[src/rtl/brake_light_decoder_pkg.sv]
// Shared lamp codes, side-mode encoding and legality helpers for the
// tail-light lamp decoder.
package brake_light_decoder_pkg;

   localparam int unsigned LAMP_W = 3;

   localparam logic [LAMP_W-1:0] LAMP_OFF = 3'b000;
   localparam logic [LAMP_W-1:0] LAMP_P1  = 3'b001;
   localparam logic [LAMP_W-1:0] LAMP_P2  = 3'b011;
   localparam logic [LAMP_W-1:0] LAMP_ON  = 3'b111;

   typedef enum logic [1:0] {
      MODE_OFF = 2'b00,
      MODE_ON  = 2'b01,
      MODE_SEQ = 2'b10,
      MODE_UNK = 2'b11
   } mode_e;

   // True for the four thermometer-style lamp values.
   function automatic logic lamp_legal(input logic [LAMP_W-1:0] v);
      return (v == LAMP_OFF) || (v == LAMP_P1) || (v == LAMP_P2) || (v == LAMP_ON);
   endfunction

   // Transition check between two legal values; off and steady-on are
   // always reachable, sequencing must step one phase at a time.
   function automatic logic trans_legal(input logic [LAMP_W-1:0] prev,
                                        input logic [LAMP_W-1:0] cur);
      return (cur == LAMP_OFF) || (cur == LAMP_ON) ||
             ((prev == LAMP_OFF) && (cur == LAMP_P1)) ||
             ((prev == LAMP_P1)  && (cur == LAMP_P2)) ||
             ((prev == LAMP_ON)  && (cur == LAMP_P1));
   endfunction

endpackage

[src/rtl/brake_light_decoder_side.sv]
// lamp_side_tracker: per-side lamp stream tracker.
// Ports: clk, rst (sync active-high), lamp (current sample),
//        mode_c (mode after this edge), err_hit_c (this sample is a protocol
//        error), turns (wrapping completed-sequence count).
module lamp_side_tracker
   import brake_light_decoder_pkg::*;
#(
   parameter int unsigned TURN_W = 4
) (
   input  logic              clk,
   input  logic              rst,
   input  logic [LAMP_W-1:0] lamp,
   output mode_e             mode_c,
   output logic              err_hit_c,
   output logic [TURN_W-1:0] turns
);

   logic [LAMP_W-1:0] prev;
   mode_e             mode;
   logic              first;
   logic              turn_hit_c;

   // Next mode, error and turn-completion for the current sample.
   always_comb begin
      mode_c     = mode;
      err_hit_c  = 1'b0;
      turn_hit_c = 1'b0;
      if (!first) begin
         if (!lamp_legal(lamp)) begin
            mode_c    = MODE_UNK;
            err_hit_c = 1'b1;
         end else begin
            // An illegal previous sample gives no basis for a transition check.
            if (lamp_legal(prev) && !trans_legal(prev, lamp)) begin
               err_hit_c = 1'b1;
            end
            case (lamp)
               LAMP_P1, LAMP_P2: mode_c = MODE_SEQ;
               LAMP_ON: begin
                  if (prev == LAMP_P2) begin
                     mode_c     = MODE_SEQ;
                     turn_hit_c = 1'b1;
                  end else begin
                     mode_c = MODE_ON;
                  end
               end
               default: begin
                  // All-off after the last phase is the inter-cycle gap of a turn.
                  if ((prev == LAMP_ON) && (mode == MODE_SEQ)) begin
                     mode_c = MODE_SEQ;
                  end else begin
                     mode_c = MODE_OFF;
                  end
               end
            endcase
         end
      end
   end

   // State update; the first edge after reset only captures prev.
   always_ff @(posedge clk) begin
      if (rst) begin
         prev  <= LAMP_OFF;
         mode  <= MODE_UNK;
         first <= 1'b1;
         turns <= '0;
      end else begin
         prev  <= lamp;
         mode  <= mode_c;
         first <= 1'b0;
         if (turn_hit_c) begin
            turns <= turns + TURN_W'(1);
         end
      end
   end

endmodule

[src/rtl/brake_light_decoder.sv]
// brake_light_decoder: receive-side checker/decoder for the tail-light lamp bus.
// Ports: clka, RESTART (sync active-high), L/R lamp lines (bit0 innermost);
//        registered dec_left/dec_right/dec_brake/cmd_conflict/dec_valid,
//        proto_err pulse, saturating err_count, wrapping l_turns/r_turns.
module brake_light_decoder
   import brake_light_decoder_pkg::*;
#(
   parameter int unsigned ERR_W  = 8,
   parameter int unsigned TURN_W = 4
) (
   input  logic              clka,
   input  logic              RESTART,
   input  logic [LAMP_W-1:0] L,
   input  logic [LAMP_W-1:0] R,
   output logic              dec_left,
   output logic              dec_right,
   output logic              dec_brake,
   output logic              cmd_conflict,
   output logic              dec_valid,
   output logic              proto_err,
   output logic [ERR_W-1:0]  err_count,
   output logic [TURN_W-1:0] l_turns,
   output logic [TURN_W-1:0] r_turns
);

   mode_e l_mode_c;
   mode_e r_mode_c;
   logic  l_err_c;
   logic  r_err_c;
   logic  err_c;

   lamp_side_tracker #(.TURN_W(TURN_W)) u_left (
      .clk       (clka),
      .rst       (RESTART),
      .lamp      (L),
      .mode_c    (l_mode_c),
      .err_hit_c (l_err_c),
      .turns     (l_turns)
   );

   lamp_side_tracker #(.TURN_W(TURN_W)) u_right (
      .clk       (clka),
      .rst       (RESTART),
      .lamp      (R),
      .mode_c    (r_mode_c),
      .err_hit_c (r_err_c),
      .turns     (r_turns)
   );

   // Simultaneous errors on both sides count as a single event.
   assign err_c = l_err_c | r_err_c;

   // Decoded command and error accounting, registered from the next side modes.
   always_ff @(posedge clka) begin
      if (RESTART) begin
         dec_left     <= 1'b0;
         dec_right    <= 1'b0;
         dec_brake    <= 1'b0;
         cmd_conflict <= 1'b0;
         dec_valid    <= 1'b0;
         proto_err    <= 1'b0;
         err_count    <= '0;
      end else begin
         dec_left     <= (l_mode_c == MODE_SEQ);
         dec_right    <= (r_mode_c == MODE_SEQ);
         dec_brake    <= (l_mode_c == MODE_ON) || (r_mode_c == MODE_ON);
         cmd_conflict <= (l_mode_c == MODE_SEQ) && (r_mode_c == MODE_SEQ);
         dec_valid    <= (l_mode_c != MODE_UNK) && (r_mode_c != MODE_UNK);
         proto_err    <= err_c;
         if (err_c && (err_count != {ERR_W{1'b1}})) begin
            err_count <= err_count + ERR_W'(1);
         end
      end
   end

endmodule

[config.mk]
export PLATFORM = ihp-sg13g2
export DESIGN_NAME = brake_light_decoder
export DESIGN_NICKNAME = d
export VERILOG_FILES = /design/src/rtl/brake_light_decoder_pkg.sv /design/src/rtl/brake_light_decoder_side.sv /design/src/rtl/brake_light_decoder.sv
export SDC_FILE = /design/constraint.sdc
export NUM_CORES = 1
export LEC_CHECK = 0
export BUFFER_PORTS_ARGS = -buffer_cell sg13g2_buf_4
export CAP_MARGIN = 0
export CORE_MARGIN = 20
export CORE_UTILIZATION = 60
export DETAILED_ROUTE_END_ITERATION = 12
export GPL_ROUTABILITY_DRIVEN = 0
export HOLD_SLACK_MARGIN = 0.15
export PLACE_DENSITY_LB_ADDON = 0.12
export SLEW_MARGIN = 20
export SYNTH_ARGS = -nofsm -noshare
export SYNTH_HDL_FRONTEND = slang
export SYNTH_HIERARCHICAL = 1
export SYNTH_SLANG_ARGS = --single-unit
[constraint.sdc]
create_clock -name clka -period 2.2 [get_ports clka]
set_clock_uncertainty 0.15 [all_clocks]
set_input_delay 0.11 -clock clka [delete_from_list [all_inputs] [get_ports clka]]
set_output_delay 0.11 -clock clka [all_outputs]
set_load 0.01 [all_outputs]
[ihp-sg13g2_excerpts/config.mk]
# From ihp-sg13g2/config.mk (excerpt)
# A value set with ?= is a default, which the design's own settings replace.
export DONT_USE_CELLS += \
sg13g2_lgcp_1 \
sg13g2_sighold \
sg13g2_slgcp_1 \
sg13g2_dfrbp_2
export IO_PLACER_V ?= Metal2
export IO_PLACER_H ?= Metal3
export MIN_ROUTING_LAYER    ?= Metal2
export MAX_ROUTING_LAYER    ?= Metal5
[ihp-sg13g2_excerpts/tech.lef]
# From ihp-sg13g2/lef/sg13g2_tech.lef (excerpt)
LAYER Metal2
  TYPE ROUTING ;
  DIRECTION VERTICAL ;
  PITCH 0.48 ;
  WIDTH 0.20 ;
END Metal2
LAYER Metal3
  TYPE ROUTING ;
  DIRECTION HORIZONTAL ;
  PITCH 0.42 ;
  WIDTH 0.20 ;
END Metal3
LAYER Metal4
  TYPE ROUTING ;
  DIRECTION VERTICAL ;
  PITCH 0.48 ;
  WIDTH 0.20 ;
END Metal4
LAYER Metal5
  TYPE ROUTING ;
  DIRECTION HORIZONTAL ;
  PITCH 0.42 ;
  WIDTH 0.20 ;
END Metal5
# From ihp-sg13g2/lef/sg13g2_stdcell.lef (excerpt)
SITE CoreSite
  CLASS CORE ;
  SIZE 0.48 BY 3.78 ;
END CoreSite
[ihp-sg13g2_excerpts/setRC.tcl]
# From ihp-sg13g2/setRC.tcl (excerpt)
# Resistance in kohm and capacitance in pF, per um of wire. Final timing uses extracted values instead.
set_layer_rc -layer Metal2 -resistance 2.53519E-03 -capacitance 1.69121E-04
set_layer_rc -layer Metal3 -resistance 1.54329E-03 -capacitance 1.82832E-04
set_layer_rc -layer Metal4 -resistance 6.31424E-04 -capacitance 1.66454E-04
set_layer_rc -layer Metal5 -resistance 6.84051E-04 -capacitance 8.57431E-05
set_wire_rc -signal -resistance 2.07259E-03 -capacitance 1.73072E-04
set_wire_rc -clock -resistance 2.48603E-03 -capacitance 1.44812E-04
[ihp-sg13g2_excerpts/cells.lib]
/* Excerpt of the cell library that the flow read, with its values unchanged. Cells: for some kinds
   of gate, the type with the most instances after synthesis. It also covers part of the worst setup
   path after synthesis. Some of that path's arcs have their delay table, in full. Further tables
   are examples, with their first few index points only. Everything else is left out. */
/* ihp-sg13g2/lib/sg13g2_stdcell_typ_1p20V_25C.lib */
library (sg13g2_stdcell_typ_1p20V_25C) {
  delay_model : table_lookup;
  capacitive_load_unit (1,pf);
  leakage_power_unit : "1pW";
  time_unit : "1ns";
  voltage_unit : "1V";
  input_threshold_pct_fall : 50;
  input_threshold_pct_rise : 50;
  nom_temperature : 25;
  nom_voltage : 1.2;
  output_threshold_pct_fall : 50;
  output_threshold_pct_rise : 50;
  slew_lower_threshold_pct_fall : 20;
  slew_lower_threshold_pct_rise : 20;
  slew_upper_threshold_pct_fall : 80;
  slew_upper_threshold_pct_rise : 80;
  operating_conditions (sg13g2_stdcell_typ_1p20V_25C) {
    process : 1;
    temperature : 25;
    voltage : 1.2;
  }
  lu_table_template (TIMING_DELAY_7x7ds1) {
    variable_1 : input_net_transition;
    variable_2 : total_output_net_capacitance;
  }
  power_lut_template (passive_POWER_7x1ds1) {
    variable_1 : input_transition_time;
  }
  cell (sg13g2_a21oi_1) {
    area : 9.072;
    cell_leakage_power : 114.477;
    pin (Y) {
      direction : "output";
      function : "!((A1*A2)+B1)";
      timing () {
        related_pin : "A2";
        timing_sense : negative_unate;
        timing_type : combinational;
        cell_fall (TIMING_DELAY_7x7ds1) {
          index_1 ("0.0186, 0.0966, 0.174, 0.3294, 0.6408, 1.263, 2.5074");
          index_2 ("0.001, 0.0234, 0.039, 0.0648, 0.108, 0.18, 0.3");
          values ( \
            "0.0437264, 0.138243, 0.202253, 0.307777, 0.484323, 0.777835, 1.26719", \
            "0.0725252, 0.175583, 0.240124, 0.345771, 0.522307, 0.816419, 1.30523", \
            "0.0914559, 0.207923, 0.275062, 0.381905, 0.558629, 0.85247, 1.34211", \
            "0.117786, 0.261257, 0.336195, 0.449849, 0.629933, 0.924408, 1.41415", \
            "0.153592, 0.344823, 0.436272, 0.566693, 0.762833, 1.06775, 1.55973", \
            "0.200996, 0.46861, 0.587389, 0.752247, 0.983912, 1.32493, 1.84301", \
            "0.265774, 0.637842, 0.805929, 1.027, 1.32473, 1.73945, 2.33171" \
          );
        }
      }
    }
    pin (A1) {
      direction : "input";
      capacitance : 0.00301392;
    }
    pin (A2) {
      direction : "input";
      capacitance : 0.00304949;
    }
    pin (B1) {
      direction : "input";
      capacitance : 0.00287829;
    }
  }
  cell (sg13g2_dfrbpq_1) {
    area : 48.9888;
    cell_leakage_power : 510.516;
    pin (Q) {
      direction : "output";
      function : "IQ";
    }
    pin (CLK) {
      direction : "input";
      capacitance : 0.00276968;
      internal_power () {
        rise_power (passive_POWER_7x1ds1) {
          index_1 ("0.0186, 0.0966");
          values ( \
            "0.0110468, 0.0106605" \
          );
        }
      }
    }
    pin (D) {
      direction : "input";
      capacitance : 0.00141962;
    }
    pin (RESET_B) {
      direction : "input";
      capacitance : 0.00508666;
    }
    ff (IQ,IQN) {
      clear : "RESET_B'";
      clocked_on : "CLK";
      next_state : "D";
    }
  }
  cell (sg13g2_inv_1) {
    area : 5.4432;
    cell_leakage_power : 63.0032;
    pin (Y) {
      direction : "output";
      function : "!(A)";
    }
    pin (A) {
      direction : "input";
      capacitance : 0.00286745;
    }
  }
  cell (sg13g2_nor2_1) {
    area : 7.2576;
    cell_leakage_power : 82.9235;
    pin (Y) {
      direction : "output";
      function : "!(A+B)";
    }
    pin (A) {
      direction : "input";
      capacitance : 0.00304068;
    }
    pin (B) {
      direction : "input";
      capacitance : 0.00291906;
    }
  }
  cell (sg13g2_nor3_1) {
    area : 9.072;
    pin (Y) {
      direction : "output";
      function : "!(A+B+C)";
      timing () {
        related_pin : "B";
        timing_sense : negative_unate;
        timing_type : combinational;
        cell_rise (TIMING_DELAY_7x7ds1) {
          index_1 ("0.0186, 0.0966, 0.174, 0.3294, 0.6408, 1.263, 2.5074");
          index_2 ("0.001, 0.0234, 0.039, 0.0648, 0.108, 0.18, 0.3");
          values ( \
            "0.0713288, 0.270165, 0.406929, 0.632144, 1.00944, 1.63824, 2.68612", \
            "0.0964829, 0.298894, 0.436026, 0.66196, 1.03993, 1.66866, 2.71678", \
            "0.112423, 0.325133, 0.462346, 0.688677, 1.06671, 1.69619, 2.74478", \
            "0.133441, 0.375226, 0.51581, 0.743072, 1.12124, 1.75103, 2.80035", \
            "0.161297, 0.45986, 0.614888, 0.851935, 1.23404, 1.86441, 2.91316", \
            "0.203621, 0.587076, 0.772111, 1.03961, 1.44614, 2.08793, 3.13766", \
            "0.268895, 0.768212, 1.00489, 1.33168, 1.80298, 2.50073, 3.58586" \
          );
        }
      }
    }
    pin (A) {
      direction : "input";
      capacitance : 0.00301098;
    }
    pin (B) {
      direction : "input";
      capacitance : 0.00302226;
    }
    pin (C) {
      direction : "input";
      capacitance : 0.00289876;
    }
  }
  cell (sg13g2_or2_1) {
    area : 9.072;
    pin (X) {
      direction : "output";
      function : "(A+B)";
      timing () {
        related_pin : "A";
        timing_sense : positive_unate;
        timing_type : combinational;
        cell_rise (TIMING_DELAY_7x7ds1) {
          index_1 ("0.0186, 0.0966, 0.174, 0.3294, 0.6408, 1.263, 2.5074");
          index_2 ("0.001, 0.0234, 0.039, 0.0648, 0.108, 0.18, 0.3");
          values ( \
            "0.0563667, 0.122341, 0.165774, 0.237463, 0.357008, 0.555979, 0.887581", \
            "0.0935304, 0.160028, 0.203514, 0.275138, 0.394738, 0.594669, 0.925671", \
            "0.117497, 0.184864, 0.228309, 0.299867, 0.419418, 0.618627, 0.95038", \
            "0.152188, 0.221451, 0.264793, 0.336617, 0.45612, 0.655116, 0.987167", \
            "0.198737, 0.275622, 0.318411, 0.389313, 0.508599, 0.707384, 1.03908", \
            "0.261431, 0.350174, 0.393657, 0.464476, 0.583084, 0.781821, 1.1128", \
            "0.339497, 0.449747, 0.495955, 0.566761, 0.686559, 0.884863, 1.21571" \
          );
        }
      }
    }
    pin (A) {
      direction : "input";
      capacitance : 0.00246875;
    }
    pin (B) {
      direction : "input";
      capacitance : 0.00229712;
    }
  }
}
; ---- The excerpt's cells in the synthesized netlist
[synth_cells_by_type]
columns = lib_cell, count, area_um2
row1 = dfrbpq_1, 34, 1665.6
row2 = nor2_1, 22, 159.7
row3 = inv_1, 15, 81.6
row4 = nor3_1, 12, 108.9
row5 = a21oi_1, 9, 81.6
row6 = or2_1, 8, 72.6
row7 = other types (24), 76, 919.9
row8 = total, 176, 3089.9

; ---- Slew, load and delay along the worst setup path after synthesis
; No wires, ideal clock.
[synth_launch]
kind = register -> register
launch_clock_arrival_ns = 0.0000
[synth_path_arcs]
columns = lib_cell, arc, edge_in_out, in_slew_ns, fanout, load_cap_pF, arc_delay_ns
row1 = dfrbpq_1, CLK->Q, rise->fall, 0.0000, 5, 0.0171, 0.1847
row2 = nor3_1, B->Y, fall->rise, 0.0606, 1, 0.0027, 0.1001
row3 = a21o_1, B1->X, rise->rise, 0.0775, 1, 0.0031, 0.0849
row4 = a21oi_1, A2->Y, rise->fall, 0.0298, 1, 0.0030, 0.0562
row5 = a221oi_1, A2->Y, fall->rise, 0.0391, 2, 0.0059, 0.1705
row6 = or2_1, A->X, rise->rise, 0.1431, 1, 0.0087, 0.1310
row7 = buf_8, A->X, rise->rise, 0.0490, 8, 0.0228, 0.0792
row8 = nand3_1, C->Y, rise->fall, 0.0263, 4, 0.0103, 0.1164
row9 = or2_1, A->X, fall->fall, 0.1156, 1, 0.0029, 0.1328
row10 = a221oi_1, B1->Y, fall->rise, 0.0291, 1, 0.0014, 0.1027
[synth_path_end]
t_arrival_ns = 1.1586
required_ns = 1.9120
slack_ns = 0.7535

==> summary.md <==
| Metric | Value |
|---|---|
| Run status | finished clean |
| Synthesized flop and latch total | 34 |
| Drt total wl | 5610 microns |
| Clock Latency Late Sink | 0.22 ns |
| Final Slew Violations | 0 |
| DRT Pass-1 Iters | 4 |
| ANT nets after route | 0 |
| Hold Vio Cnt, Final | 0 |
| Number of distinct library cells after synthesis | 30 |
| Vias in the first global route | 1452 |
| Syn. warnings | 5 |
| RR Endpoint | err_count[5] |
| Fin nets | 269 |
| Sink Count | 34 |
| Max_cap viols | 0 |
| Input/output buffers | 29 |
| Crit path required time | 2.13 ns |
| FF-to-FF path depth | 8 |
| Fmax | 580.2 MHz |
| Pwr/cell area | 313.8 mW/mm^2 |
| CTS max path bufs | 2 |
| RSZ-0062 raised after global routing | no |
| Worst r2r src | u_left/prev[0] |
| Via Count | 1500 |
| Clock slew seen by the registers of the worst setup and hold paths | 0.04 ns |
| Cell count of the worst hold path | 2 |
| Worst Path Class, Setup | flip-flop to flip-flop |
| CP max FO | 8 |
| Iter 0 DRT Violations | 81 |
| Share of cells above drive strength 1 | 17.74% |
| Actual slew at the worst max-slew pin | 0.2251 ns |
| Antenna Diode Count | 0 |
| Hold Path Class | flip-flop to flip-flop |
| HP Start | err_count[2] |
| DR vias/cell | 5.660 |
| Final setup viols | 0 |
| IO Pins | 30 |
| Seq/Total Area, Yosys | 53.91% |
| Synthesized area | 0.003090 sq mm |
| Worst slack at placement | 0.5788 ns |
| Hold Path Sink | err_count[2] |
| Area Growth Syn to Fin | 32.00% |
| First-pass GRT wire length | 8992 microns |
| Max-fanout violation count | 0 |
| Post CTS Setup Buffer Count | 0 |
| TritonCTS Buffers | 9 |
| Final Worst Setup Slack | 0.4764 ns |
| Initial Util | 63.50% |
| Setup TNS | 0 ns |
| Clock Tree Root | buf_4 |
| CP Launch Type | flip-flop |
| Minimum clock period | 1.724 ns |
| Rel. slew slack | 91.02% |
| Tap Count | 0 |
| Syn Inst Count | 176 |
| Total GRT Usage | 6.677% |
| CTS tree | built |
| Leak Pwr | 0.07869 uW |
| Die W | 111.8 microns |
| CP arrival | 1.65 ns |
| R2r setup slk | 0.48 ns |
| Die area | 0.01249 sq mm |
| Total gr overflow | 0 |
| Per-cell routed wire length | 21.17 microns |
| Drc violations | 0 |
| Avg Inst Size Synth | 17.56 sq um |
| H-Tree Depth | 3 |
| Initial antenna violation count | 0 |
| Hpwl dp | 3998 microns |
| Die extent in y | 111.8 microns |
| Total core area | 0.004866 sq mm |
| Peak supply drop | 5744 uV |
| Tcrit/Tclk final | 78.35% |
| Crit. End Element | flip-flop |
| Rows | 18 |
| Largest net degree at the start of global routing | 9 |
==> worst max path at each step <==
stage	start	endpoint	slack, ns
final	u_left/prev[0]	err_count[5]	0.48
after detailed placement	u_left/prev[0]	err_count[5]	0.58
after CTS	u_left/prev[1]	err_count[5]	0.50
after floorplan	u_left/prev[0]	err_count[5]	0.75
after global placement	u_left/prev[0]	err_count[5]	0.67
after global routing	u_left/prev[0]	err_count[5]	0.37
==> worst max-delay path: stages, from the launching register on <==
cell      delay (ns)
dfrbpq_1        0.23
nor3_1          0.16
a21o_1          0.11
a21oi_1         0.07
a221oi_1        0.22
or2_1           0.21
nand3_1         0.17
or2_1           0.14
a221oi_1        0.11
==> cell type report <==
| cell class | count | area [sq um] |
|---|---|---|
| clock inverter | 6 | 32.66 |
| sequential | 34 | 1666 |
| fill | 181 | 787.5 |
| timing repair buffer | 47 | 660.4 |
| tie | 34 | 246.8 |
| clock buffer | 9 | 130.6 |
| inverter | 15 | 81.65 |
| multi-input combinational | 120 | 1261 |
==> layer usage <==
metal | up-vias | global-route usage (%) | wire, microns | part of all wire (%)
Metal3 | 62 | 8.813 | 2279 | 41
Metal4 | 0 | 0 | 226 | 4.0
Metal1 | 760 | - | - | -
Metal2 | 678 | 19.35 | 3104 | 55
Metal5 | - | 0 | 0 | 0
==> logic make-up after synthesis <==
group | synth area share, %
AND/OR/NAND/NOR | 26.84
flip-flops | 53.91
AO/OA/AOI/OAI | 8.102
buffers and inverters | 4.580
multiplexers | 3.523
XOR/XNOR | 2.349
other | 0.7046
==> flip-flops by register name (all words and copies together), names as in the netlist <==
| register | count |
|---|---|
| u_right/prev | 3 |
| proto_err | 1 |
| u_left/mode | 2 |
| dec_right | 1 |
| u_left/turns | 4 |
| u_left/prev | 3 |
| dec_valid | 1 |
| u_right/first | 1 |
| u_right/mode | 2 |
| u_left/first | 1 |
| dec_brake | 1 |
| err_count | 8 |
| cmd_conflict | 1 |
| u_right/turns | 4 |
| dec_left | 1 |
==> report_power, final <==
group	switching [uW]	internal, uW	total [uW]
combinational	53.0	53.0	106
sequential	11.3	854	865
clock	151	158	309
total	215	1060	1280
==> cell usage after synthesis <==
| master | instances | area share (%) |
|---|---|---|
| xnor2_1 | 5 | 2.3 |
| buf_1 | 1 | 0.23 |
| nand4_1 | 3 | 1.1 |
| and2_2 | 1 | 0.35 |
| nand2_2 | 2 | 0.70 |
| or3_1 | 2 | 0.82 |
| nand2_1 | 6 | 1.4 |
| or2_1 | 8 | 2.3 |
| nand3b_1 | 2 | 0.82 |
| inv_1 | 15 | 2.6 |
| and2_1 | 2 | 0.59 |
| a22oi_1 | 1 | 0.35 |
| buf_8 | 1 | 0.76 |
| nor2_1 | 22 | 5.2 |
| nor2b_1 | 8 | 2.3 |
| o21ai_1 | 5 | 1.5 |
| tiehi | 3 | 0.70 |
| buf_4 | 2 | 0.94 |
| a21oi_1 | 9 | 2.6 |
| mux2_1 | 6 | 3.5 |
| nand2b_1 | 2 | 0.59 |
| a221oi_1 | 6 | 2.8 |
| nor3_1 | 12 | 3.5 |
| and3_1 | 3 | 1.2 |
| nand2b_2 | 4 | 1.9 |
| a21o_1 | 2 | 0.82 |
| nor4_2 | 2 | 1.4 |
| nand3_1 | 4 | 1.2 |
| and4_1 | 3 | 1.4 |
| dfrbpq_1 | 34 | 54 |
==> through the flow <==
step	power [uW]	utilization, %	std cells	instance area, sq um	hold WS (ns)
global placement	958.9	76.44	238	3720	0.1330
finish	1280	83.82	265	4079	0.1793
floorplan	928.9	-	207	3315	-0.007770
CTS	1282	83.82	265	4079	0.1765
global route	1322	83.82	265	4079	0.1980
detailed placement	963.5	76.44	238	3720	0.1354
==> placed cells by master (no fill, tap or decap), types with 6 or more instances in the layout <==
cell type	netlist	final
tiehi	3	34
mux2_1	6	6
a221oi_1	6	6
nor2_1	22	22
or2_1	8	8
buf_1	1	6
inv_1	15	21
nor3_1	12	12
dlygate4sd3_1	0	12
buf_4	2	38
nor2b_1	8	8
a21oi_1	9	9
dfrbpq_1	34	34
nand2_1	6	6
==> what timing repair did <==
item / in CTS / in global routing
hold buffers: 12 / 0
setup endpoints to repair: 0 / 0
resized for setup: 0 / 0
endpoints found under the hold margin: 22 / 0
No activity file was read; power rests on OpenSTA's default activity.
